--- config.mk ---
export PLATFORM = ihp-sg13g2
export DESIGN_NAME = load_store_unit
export DESIGN_NICKNAME = d
export VERILOG_FILES = /design/src/rtl/load_store_unit.sv
export SDC_FILE = /design/constraint.sdc
export NUM_CORES = 1
export LEC_CHECK = 0
export BUFFER_PORTS_ARGS = -buffer_cell sg13g2_buf_2
export CORE_AREA = 22 22 216 180
export CTS_BUF_LIST = sg13g2_buf_4
export DETAILED_ROUTE_END_ITERATION = 6
export DIE_AREA = 0 0 238 202
export PLACE_DENSITY = 0.74
export SETUP_SLACK_MARGIN = 0.4
export SLEW_MARGIN = 40
export SYNTH_ARGS = -nofsm -noshare
export SYNTH_HDL_FRONTEND = slang
export SYNTH_SLANG_ARGS = --single-unit
--- constraint.sdc ---
create_clock -name clk -period 1.3 [get_ports clk]
set_input_delay 0.26 -clock clk [delete_from_list [all_inputs] [get_ports clk]]
set_output_delay 0.26 -clock clk [all_outputs]
set_load 0.02 [all_outputs]
--- src/rtl/load_store_unit.sv ---
// Load/store unit: serialises one core load/store into 1/2/4 byte transactions on a
// byte-wide memory bus, assembles load data little-endian and returns one response.
module load_store_unit #(
    parameter int ADDR_W      = 32,
    parameter bit CHECK_ALIGN = 1'b1
) (
    input  logic              clk,
    input  logic              rst_n,
    input  logic              req_valid,
    output logic              req_ready,
    input  logic [2:0]        req_op,
    input  logic [ADDR_W-1:0] req_addr,
    input  logic [31:0]       req_wdata,
    output logic              resp_valid,
    output logic [31:0]       resp_rdata,
    output logic              resp_err,
    output logic              mem_req,
    output logic              mem_we,
    output logic [ADDR_W-1:0] mem_addr,
    output logic [7:0]        mem_wdata,
    input  logic [7:0]        mem_rdata,
    input  logic              mem_ack
);

    typedef enum logic [1:0] {
        IDLE,
        ACCESS,
        RESP
    } state_t;

    typedef enum logic [2:0] {
        OP_LB  = 3'b000,
        OP_LH  = 3'b001,
        OP_LW  = 3'b010,
        OP_LBU = 3'b011,
        OP_LHU = 3'b100,
        OP_SB  = 3'b101,
        OP_SH  = 3'b110,
        OP_SW  = 3'b111
    } op_t;

    // Index of the final byte of an access: 0, 1 or 3.
    function automatic logic [1:0] last_index(input op_t op);
        case (op)
            OP_LB, OP_LBU, OP_SB: return 2'd0;
            OP_LH, OP_LHU, OP_SH: return 2'd1;
            default:              return 2'd3;
        endcase
    endfunction

    function automatic logic is_misaligned(input op_t op, input logic [1:0] addr_lo);
        case (last_index(op))
            2'd1:    return addr_lo[0];
            2'd3:    return addr_lo != 2'b00;
            default: return 1'b0;
        endcase
    endfunction

    state_t            state, state_next;
    op_t               op_q;
    logic [ADDR_W-1:0] addr_q;
    logic [31:0]       wdata_q;
    logic [31:0]       load_buf;
    logic [31:0]       load_buf_next;
    logic [31:0]       ext_data;
    logic [1:0]        idx;
    logic [1:0]        last_idx_q;
    logic              accept;
    logic              align_err;
    logic              is_store;
    logic              byte_done;

    assign accept    = req_valid && (state == IDLE);
    assign align_err = CHECK_ALIGN && is_misaligned(op_t'(req_op), req_addr[1:0]);
    assign is_store  = op_q[2] && (op_q != OP_LHU);
    assign byte_done = (state == ACCESS) && mem_ack;

    // Load buffer with the byte arriving this cycle merged in, so the final
    // byte can be extended and registered on the same edge it is acknowledged.
    always_comb begin
        load_buf_next = load_buf;
        load_buf_next[{idx, 3'b000} +: 8] = mem_rdata;
    end

    always_comb begin
        case (op_q)
            OP_LB:   ext_data = {{24{load_buf_next[7]}}, load_buf_next[7:0]};
            OP_LBU:  ext_data = {24'h0, load_buf_next[7:0]};
            OP_LH:   ext_data = {{16{load_buf_next[15]}}, load_buf_next[15:0]};
            OP_LHU:  ext_data = {16'h0, load_buf_next[15:0]};
            OP_LW:   ext_data = load_buf_next;
            default: ext_data = 32'h0;
        endcase
    end

    // NOTE: every output of this block gets a default before the case so no path leaves a latch.
    always_comb begin
        state_next = state;
        req_ready  = 1'b0;
        resp_valid = 1'b0;
        mem_req    = 1'b0;
        mem_we     = 1'b0;
        mem_addr   = '0;
        mem_wdata  = 8'h0;
        case (state)
            IDLE: begin
                req_ready = 1'b1;
                if (accept) begin
                    state_next = align_err ? RESP : ACCESS;
                end
            end
            ACCESS: begin
                mem_req   = 1'b1;
                mem_we    = is_store;
                mem_addr  = addr_q + ADDR_W'(idx);
                mem_wdata = wdata_q[{idx, 3'b000} +: 8];
                if (mem_ack && (idx == last_idx_q)) begin
                    state_next = RESP;
                end
            end
            RESP: begin
                resp_valid = 1'b1;
                state_next = IDLE;
            end
            default: state_next = IDLE;
        endcase
    end

    // NOTE: registers use non-blocking assignments so every flop samples pre-edge values.
    always_ff @(posedge clk or negedge rst_n) begin
        if (!rst_n) begin
            state      <= IDLE;
            op_q       <= OP_LB;
            addr_q     <= '0;
            wdata_q    <= 32'h0;
            load_buf   <= 32'h0;
            idx        <= 2'd0;
            last_idx_q <= 2'd0;
            resp_rdata <= 32'h0;
            resp_err   <= 1'b0;
        end else begin
            state <= state_next;
            if (accept) begin
                op_q       <= op_t'(req_op);
                addr_q     <= req_addr;
                wdata_q    <= req_wdata;
                load_buf   <= 32'h0;
                idx        <= 2'd0;
                last_idx_q <= last_index(op_t'(req_op));
                if (align_err) begin
                    resp_rdata <= 32'h0;
                    resp_err   <= 1'b1;
                end
            end
            if (byte_done) begin
                if (!is_store) begin
                    load_buf <= load_buf_next;
                end
                if (idx == last_idx_q) begin
                    resp_rdata <= ext_data;
                    resp_err   <= 1'b0;
                end else begin
                    idx <= idx + 2'd1;
                end
            end
        end
    end

endmodule

==> impl_metrics.yaml, run 1 <==
timing:
  setup_viol: 97
  rsz0062_at_grt: "yes"
  period_needed_ns: 1.85
  fmax_mhz: 541
  setup_slack_ns: -0.548
  fin_tns_setup_ns: -23.83
  finClkSkew_ns: 0.0214
  timing.final.crit_share_pct: 142
  slew-limit-headroom_pct: 86.0
  drv_fanout: 1
  slew_viol_final: 0
  worst_pin_slew_ns: 0.352
  hold_viol: 0
yosys:
  synth_xor_area_share_pct: 2.40
  yosys.area.top_type: "dfrbpq_1"
  synth_area_leaders: "dfrbpq_1 (51%), mux2_1 (13%), nand2_1 (4.9%)"
  yosysSeqAreaShare_pct: 50.8
  synth_compound_area_share_pct: 10.1
  avgSynthCellArea_um2: 18.7
  netlist_instances: 711
  synth_nets: 790
  yosys.area_share.simple_pct: 14.8
  synth_comb_area_leader: "multiplexers"
  netlist_area_um2: 13300
  ys_warn_count: 1
  yosysTopAreaCellShare_pct: 50.8
  synthFlopType: "dfrbpq_1"
  muxShareOfSynthArea_pct: 15.7
  ys_seq_elements: 138
  synth_cell_types: 37
worst_setup_path:
  cp_num_cells: 8
  r2r_end: "resp_rdata[31]"
  cp.required_ns: 1.04
  path_common_cell: "buf_8"
  worstRegToRegCells: 13
  crit_end: "mem_addr[23]"
  path_cells: "and2_2 -> and4_2 -> nand4_1 -> buf_4 -> buf_8 -> or3_1 -> a21oi_2 -> buf_8"
  r2r-start: "idx[0]"
  arrival_ns: 1.59
  critPathKind: "reg -> out"
  end_kind: "output port"
  startpoint: "addr_q[4]"
  start_kind: "flop"
  cpMaxStageDelayCell: "and4_2"
  rrSetupSlack_ns: -0.21
  crit_fanout: 7
  critPathTopFamily: "simple AND/OR/NAND/NOR gates"
  path_buf_inv: 3
  critPathMaxStageDelay_ns: 0.20
min_path:
  hp-start: "req_addr[26]"
  min_path_type: "in -> reg"
detailed_routing:
  wire_per_inst_um: 30.8
  ant_nets: 0
  dr.pass1.iters: 5
  highest_layer: "Metal4"
  routed_wl_mm: 34.2
  wl_metal3_mm: 14.3
  vias: 6644
  route.metal4.wl_mm: 1.50
  routedLengthmetal2_mm: 18.4
  drt_iter0_drc: 354
  viasPerCell: 5.99
  drc: 0
floorplanning:
  die_h_um: 202
  rows: 41
  initial_core_util_pct: 44.3
  die_area_um2: 48100
  die_w_um: 238
  boundaryPins: 156
  coreArea_um2: 30100
  tapCellCount: 0
status:
  outcome: "finished, violations left"
  violations: "max-fanout violations, negative setup slack"
global_route:
  grt_max_degree: 17
  grt_pass1_wl_mm: 46.7
  grt-ovfl-total: 0
  grt_use_total_pct: 8.39
  grt_pass1_vias: 6582
  antenna_found_initial: 0
pwr:
  switching_share_pct: 27.7
  p_clk_share_pct: 11.3
  p_int_mw: 16.2
  p_total_mw: 22.4
  power_switching_mw: 6.21
  vdd_drop_max_v: 0.0240
  power_density_nw_per_um2: 1110
  p_comb_share_pct: 48.1
  p_leak_nw: 847
  pwr-share-seq_pct: 40.6
place:
  placedInstanceArea_um2: 15600
  io_buffers: 155
  place_congestion: 0.550
  hpwl_mm: 22.6
layout:
  multi_input_area_um2: 6180
  layout.area.seq_um2: 6840
  fin_util_pct: 67.4
  fill_cells: 1307
  area_delta_synth_final_pct: 52.2
  num_antenna_cells: 0
  final_nets: 1181
  drive_gt1_share_pct: 45.4
  final_cell_area_um2: 20200
clock_network:
  cts_num_sinks: 138
  path_clk_slew_ns: 0.04
  root_buffer: "buf_4"
  cts_buffers: 49
  cts_buffer_depth: 3
  clk_latency_ns: 0.40
  cts_tree: "done"
  cts-htree-levels: 5
job:
  cap_violations: 0
worst register-to-register path, delay by kind of cell (launching register included):
kind / cells / stage delay, ns
buf+inv: 8 / 0.67
compound gates: 3 / 0.28
simple gates: 2 / 0.23
flops: 1 / 0.20
metal layers:
layer / up-vias / GRT usage (%)
Metal5: - / 0
Metal4: 0 / 0.135
Metal3: 216 / 13.5
Metal2: 3079 / 20.7
Metal1: 3349 / -
synthesized netlist by cell type, types with 8 or more instances:
library cell,count
dfrbpq_1,138
mux2_1,97
nand2_1,90
o21ai_1,57
a21o_1,41
nor2_1,39
a21oi_1,29
inv_1,26
buf_1,24
buf_2,20
and2_1,17
nand4_1,15
xor2_1,13
nand3_1,11
nor3_1,10
or3_1,10
xnor2_1,9
mux4_1,8
worst min-delay path by stage:
stage	to	cells after the start	slack (ns)
after CTS	addr_q[13]	3	0.01
after global placement	load_buf[29]	2	0.28
after global routing	addr_q[26]	3	-0.006
after detailed placement	last_idx_q[0]	2	0.29
final	addr_q[26]	3	0.04
after floorplan	last_idx_q[0]	2	0.27
what timing repair did:
action	4_1_cts	5_1_grt
gates resized for setup	219	153
endpoints found under the hold margin	0	2
endpoints found under the setup margin	207	215
hold buffers	0	2
pin swaps	37	38
setup buffers	33	60
cell families after synthesis:
logic type,after synthesis
mux,106
flops,138
xor+xnor,22
simple gates,227
buf+inv,87
compound gates,131
flip-flops by register name, indices dropped and copies added (netlist names):
signal and count:
wdata_q 32, state 2, op_q 3, addr_q 32, last_idx_q 2, idx 2, resp_rdata 32, resp_err 1
load_buf 32
layout make-up:
type,instances,share of cell area [%]
flip-flops and latches,138,33.8
multi-input cells,486,30.5
clock inverters,10,0.269
inverters,28,0.852
repair buffers,399,31.0
clock buffers,49,3.51
power groups by stage:
stage                     logic (mW)  clock network [mW]  registers (mW)
final                           10.8                2.54            9.09
after global routing            11.4                2.78            9.22
after CTS                       8.74                2.52            8.87
after detailed placement        6.48                   0            8.93
after global placement          6.43                   0            8.88
after floorplan                 4.63                   0            9.02
cells in the final DEF, fill, tap and decap left out, types with 4 or more instances in the layout:
cell / Yosys / final
a21o_1: 41 / 41
buf_8: 7 / 103
nor2_1: 39 / 9
nor3_1: 10 / 10
xnor2_1: 9 / 9
mux4_1: 8 / 8
nand2b_1: 7 / 4
and2_1: 17 / 6
nor2_2: 4 / 34
inv_1: 26 / 35
or3_1: 10 / 10
nand2_2: 1 / 41
and3_1: 6 / 4
xor2_1: 13 / 13
buf_1: 24 / 120
buf_2: 20 / 126
nand4_1: 15 / 15
dfrbpq_2: 0 / 43
nand3_1: 11 / 11
buf_16: 1 / 36
o21ai_1: 57 / 57
dfrbpq_1: 138 / 95
a21oi_2: 1 / 28
mux2_2: 1 / 6
nand2_1: 90 / 50
buf_4: 7 / 61
mux2_1: 97 / 92
and2_2: 1 / 12
through the flow:
stage               std cells  worst slack [ns]  hold WS, ns
floorplan                 711           -0.0361        0.270
global placement          955            -0.121        0.283
detailed placement        956            -0.139        0.287
CTS                      1048            -0.542       0.0146
global route             1110            -0.688     -0.00621
finish                   1110            -0.548       0.0374
(Power assumes the default switching activity.)
==> inputs of run 2 (changes only) <==
--- a/config.mk
+++ b/config.mk
@@ -10,7 +10,7 @@
 export CTS_BUF_LIST = sg13g2_buf_4
 export DETAILED_ROUTE_END_ITERATION = 6
 export DIE_AREA = 0 0 238 202
-export PLACE_DENSITY = 0.74
+export PLACE_DENSITY = 0.71
 export SETUP_SLACK_MARGIN = 0.4
 export SLEW_MARGIN = 40
 export SYNTH_ARGS = -nofsm -noshare
==> constraint.sdc (replaced) <==
create_clock -name clk -period 1.9 [get_ports clk]
set_input_delay 0.38 -clock clk [delete_from_list [all_inputs] [get_ports clk]]
set_output_delay 0.38 -clock clk [all_outputs]
set_load 0.02 [all_outputs]
==> run 2 against run 1 <==
Effect of this change: sequential share of layout area is 6.8 points higher; worst setup slack better by 0.48 ns; the run still ends with max-fanout violations, negative setup slack unresolved; sequential cell count stayed put; sequential power is 33% lower; combinational power is 56% lower; clock-buffer cell count stayed put; largest power group is now registers.
==> impl_metrics.yaml, run 2 (synthesis gave the netlist of run 1 again) <==
worst_setup_path:
  cp.required_ns: 1.52
  critPathMaxStageDelay_ns: 0.22
  start_kind: "flop"
  path_cells: "and2_2 -> and4_2 -> nand4_1 -> buf_4 -> buf_8 -> or3_1 -> a21oi_2 -> buf_8"
  cpMaxStageDelayCell: "and4_2"
  cp_num_cells: 8
  r2r-start: "idx[1]"
  worstRegToRegCells: 11
  critPathTopFamily: "simple AND/OR/NAND/NOR gates"
  crit_fanout: 8
  path_buf_inv: 3
  end_kind: "output port"
  arrival_ns: 1.59
  path_common_cell: "buf_8"
  critPathKind: "reg -> out"
  startpoint: "addr_q[4]"
detailed_routing:
  drc: 0
  ant_nets: 0
  drt_iter0_drc: 331
  viasPerCell: 5.90
  vias: 5992
  routed_wl_mm: 29.2
  dr.pass1.iters: 4
  wire_per_inst_um: 28.8
global_route:
  grt_use_total_pct: 7.93
  antenna_found_initial: 0
  grt-ovfl-total: 0
  grt_pass1_vias: 6360
  grt_pass1_wl_mm: 44.2
  grt_max_degree: 17
place:
  placedInstanceArea_um2: 14700
  placedCellCount: 897
  place_congestion: 0.561
  hpwl_mm: 21.7
  dp_slack_ns: 0.159
  io_buffers: 155
floorplanning:
  die_area_um2: 48100
  die_h_um: 202
  initial_core_util_pct: 44.3
  rows: 41
  die_w_um: 238
  coreArea_um2: 30100
  tapCellCount: 0
  boundaryPins: 156
min_path:
  min_path_type: "in -> reg"
  hp-start: "req_addr[17]"
  whs_path_depth: 3
pwr:
  p_total_mw: 12.6
  pwr-share-seq_pct: 48.7
  switching_share_pct: 28.1
  vdd_drop_max_v: 0.0106
  power_switching_mw: 3.54
  p_comb_share_pct: 37.6
  p_int_mw: 9.04
  p_leak_nw: 957
  power_density_nw_per_um2: 752
  p_clk_share_pct: 13.7
clock_network:
  cts_tree: "done"
  cts_buffers: 49
  cts-htree-levels: 5
  cts_num_sinks: 138
  cts_buffer_depth: 3
  path_clk_slew_ns: 0.04
  root_buffer: "buf_4"
  clk_latency_ns: 0.39
  hold_buffers: 0
status:
  outcome: "finished, violations left"
  violations: "max-fanout violations, negative setup slack"
timing:
  drv_fanout: 1
  slew_viol_final: 0
  finClkSkew_ns: 0.0114
  period_needed_ns: 1.97
  setup_slack_ns: -0.0703
  fmax_mhz: 508
  hold_viol: 0
  timing.final.crit_share_pct: 104
  setup_viol: 11
  rsz0062_at_grt: "yes"
  fin_tns_setup_ns: -0.414
  hold_ws_ns: 0.157
  worst_pin_slew_ns: 0.256
  slew-limit-headroom_pct: 89.8
layout:
  layout.area.seq_um2: 6800
  area_delta_synth_final_pct: 25.8
  drive_gt1_share_pct: 29.3
  fill_cells: 1582
  final_cell_mix: "buf_2 (157), dfrbpq_1 (118), buf_1 (108), mux2_1 (97), nand2_1 (88)"
  num_antenna_cells: 0
  layout.cells.most_common: "buf_2"
  final_cell_area_um2: 16700
  final_nets: 1087
  layout.cells.non_filler: 1016
  multi_input_area_um2: 5800
  fin_util_pct: 55.7
job:
  cap_violations: 0
run 2: path summary, 6_finish.rpt:
kind                                      end  slack, ns
worst max-delay path             mem_addr[30]      -0.07
worst min-delay path               addr_q[17]       0.16
worst min register to register   load_buf[29]       0.29
min in group asynchronous         wdata_q[27]       0.37
worst max register to register  resp_rdata[8]       0.50
max in group asynchronous       resp_rdata[0]       1.15
run 2: power by group through the flow:
stage / clock network, mW / registers [mW] / logic [mW]
floorplan: 0 / 6.17 / 2.66
global placement: 0 / 6.17 / 3.78
detailed placement: 0 / 6.19 / 3.81
CTS: 1.74 / 6.13 / 4.56
global route: 1.89 / 6.24 / 5.10
finish: 1.73 / 6.12 / 4.74
run 2: per-layer routing:
metal   track usage [%]  wire [um]
Metal5                0          0
Metal3             13.2      13400
Metal4                0        493
Metal2             19.1      15400
run 2: final cells by class:
type / instances / area share [%]
clock buffers: 49 / 4.25
multi-input cells: 486 / 34.7
repair buffers: 305 / 19.2
flip-flops and latches: 138 / 40.6
clock inverters: 10 / 0.325
inverters: 28 / 0.954
run 2: tightest hold or removal path, cell delays in order:
cell and delay [ns]:
buf_2 0.06, nand2_1 0.03, o21ai_1 0.04
run 2: what timing repair did:
action                     4_1_cts  5_1_grt
setup endpoints to repair       56       69
setup buffers                   51        9
pin swaps                       35       12
gates resized for setup         94       30
==> inputs of run 3 (changes only) <==
--- a/config.mk
+++ b/config.mk
@@ -6,11 +6,13 @@
 export NUM_CORES = 1
 export LEC_CHECK = 0
 export BUFFER_PORTS_ARGS = -buffer_cell sg13g2_buf_2
+export CELL_PAD_IN_SITES_DETAIL_PLACEMENT = 1
+export CELL_PAD_IN_SITES_GLOBAL_PLACEMENT = 1
 export CORE_AREA = 22 22 216 180
 export CTS_BUF_LIST = sg13g2_buf_4
 export DETAILED_ROUTE_END_ITERATION = 6
 export DIE_AREA = 0 0 238 202
-export PLACE_DENSITY = 0.71
+export PLACE_DENSITY = 0.85
 export SETUP_SLACK_MARGIN = 0.4
 export SLEW_MARGIN = 40
 export SYNTH_ARGS = -nofsm -noshare
==> run 3 against run 2 <==
Effect of this change: the flow still finishes with violations (max-fanout violations, negative setup slack); total power grew 4.8%; wire length up 25%; worst setup slack worse by 0.081 ns; die area unchanged; sequential share of layout area decreased by 0.85 points; via count increased by 9.2%; clock power up 4%; fmax shrank 3.9%; critical endpoint unchanged; largest cell class unchanged; highest routed layer unchanged.
==> impl_metrics.yaml, run 3 (synthesis gave the netlist of run 1 again) <==
worst_setup_path:
  start_kind: "flop"
  rrSetupSlack_ns: 0.39
  arrival_ns: 1.67
  crit_fanout: 5
  end_kind: "output port"
  critPathKind: "reg -> out"
  r2r-start: "idx[0]"
  worstRegToRegCells: 11
  cp.required_ns: 1.52
  r2r_end: "resp_rdata[18]"
place:
  placedCellCount: 898
  place_congestion: 0.541
  placedInstanceArea_um2: 14700
  io_buffers: 155
  hpwl_mm: 23.6
clock_network:
  root_buffer: "buf_4"
  path_clk_slew_ns: 0.05
  cts_buffer_depth: 3
  cts_buffers: 49
  cts_tree: "done"
  cts_num_sinks: 138
  clk_latency_ns: 0.41
  cts-htree-levels: 5
detailed_routing:
  highest_layer: "Metal4"
  viasPerCell: 6.35
  drt_iter0_drc: 397
  routedLengthmetal2_mm: 20.7
  wire_per_inst_um: 35.5
  wl_metal3_mm: 14.6
  route.metal4.wl_mm: 1.28
  dr.pass1.iters: 4
  drc: 0
  routed_wl_mm: 36.6
  ant_nets: 0
  vias: 6546
min_path:
  whs_path_depth: 3
  hold_end: "addr_q[18]"
  hp-start: "req_addr[18]"
  min_path_type: "in -> reg"
timing:
  finClkSkew_ns: 0.0234
  worst_pin_slew_ns: 0.272
  slew-limit-headroom_pct: 89.1
  drv_fanout: 1
  slew_viol_final: 0
  timing.final.crit_share_pct: 108
  hold_viol: 0
  period_needed_ns: 2.05
  setup_slack_ns: -0.151
  rsz0062_at_grt: "yes"
  hold_ws_ns: 0.156
  fmax_mhz: 488
  setup_viol: 17
layout:
  final_cell_mix: "buf_2 (158), dfrbpq_1 (118), buf_1 (112), mux2_1 (97), nand2_1 (85)"
  fin_util_pct: 56.9
  area_delta_synth_final_pct: 28.5
  final_nets: 1102
  multi_input_area_um2: 5860
  drive_gt1_share_pct: 31.4
  layout.area.seq_um2: 6800
  num_antenna_cells: 0
  final_cell_area_um2: 17100
  layout.cells.non_filler: 1031
  layout.cells.most_common: "buf_2"
  fill_cells: 1902
global_route:
  antenna_found_initial: 0
  grt-ovfl-total: 0
  grt_max_degree: 17
  grt_pass1_vias: 6521
  grt_use_total_pct: 8.51
  grt_pass1_wl_mm: 47.5
floorplanning:
  die_h_um: 202
  coreArea_um2: 30100
  boundaryPins: 156
  rows: 41
  die_w_um: 238
  initial_core_util_pct: 44.3
  die_area_um2: 48100
  tapCellCount: 0
status:
  violations: "max-fanout violations, negative setup slack"
  outcome: "finished, violations left"
pwr:
  power_density_nw_per_um2: 772
  vdd_drop_max_v: 0.00676
  p_leak_nw: 833
job:
  cap_violations: 0
## run 3: changes by cell type in the layout (fill, tap and decap cells not counted), moves of 3 or more
cell / change
buf_1: +4
nand2_1: -3
nor2_1: -5
a21oi_2: +3
a21oi_1: -3
buf_8: +12
nand2_2: +3
nor2_2: +5
## run 3: layer usage
layer / GRT usage (%) / vias to the layer above
Metal1: - / 3186
Metal2: 21.8 / 3213
Metal3: 13.2 / 147
Metal4: 0 / 0
Metal5: 0 / -
## run 3: where the power goes
part / internal, mW / switching (mW)
Combinational: 2.61 / 2.55
Clock: 0.957 / 0.840
Sequential: 5.63 / 0.604
## run 3: through the flow
step | total power [mW] | TNS [ns] | worst slack [ns]
floorplan | 8.83 | 0 | 0.402
global placement | 9.99 | 0 | 0.190
detailed placement | 10.1 | 0 | 0.120
CTS | 12.3 | -1.06 | -0.0995
global route | 13.8 | -4.78 | -0.268
finish | 13.2 | -1.46 | -0.151
## run 3: repair_timing
action | in CTS | in global routing
pin swaps | 22 | 43
hold endpoints to repair | 0 | 0
hold buffers | 0 | 0
gates resized for setup | 71 | 91
endpoints found under the setup margin | 59 | 74
setup buffers | 30 | 44
cloned | 0 | 0
## run 3: layout make-up
cell class / instances / area share (%)
repair buffers: 320 / 20.5
inverters: 28 / 0.977
clock inverters: 10 / 0.319
clock buffers: 49 / 4.16
multi-input cells: 486 / 34.3
flip-flops and latches: 138 / 39.8
## run 3: worst max path at each step
| stage | from | endpoint | cells after the start |
|---|---|---|---|
| 2_1_floorplan | addr_q[5] | mem_addr[19] | 8 |
| 3_3_place_gp | addr_q[14] | mem_addr[23] | 8 |
| 5_1_grt | addr_q[17] | mem_addr[24] | 8 |
| 3_5_place_dp | addr_q[0] | mem_addr[15] | 8 |
| 6_report | addr_q[22] | mem_addr[30] | 6 |
| 4_1_cts | idx[0] | mem_addr[13] | 8 |
## run 3: critical path: stages, from the launching register on
cell and delay [ns]:
dfrbpq_1 0.25, and4_1 0.24, nand4_1 0.23, or2_1 0.18, or3_1 0.17, a21oi_2 0.09
buf_8 0.10
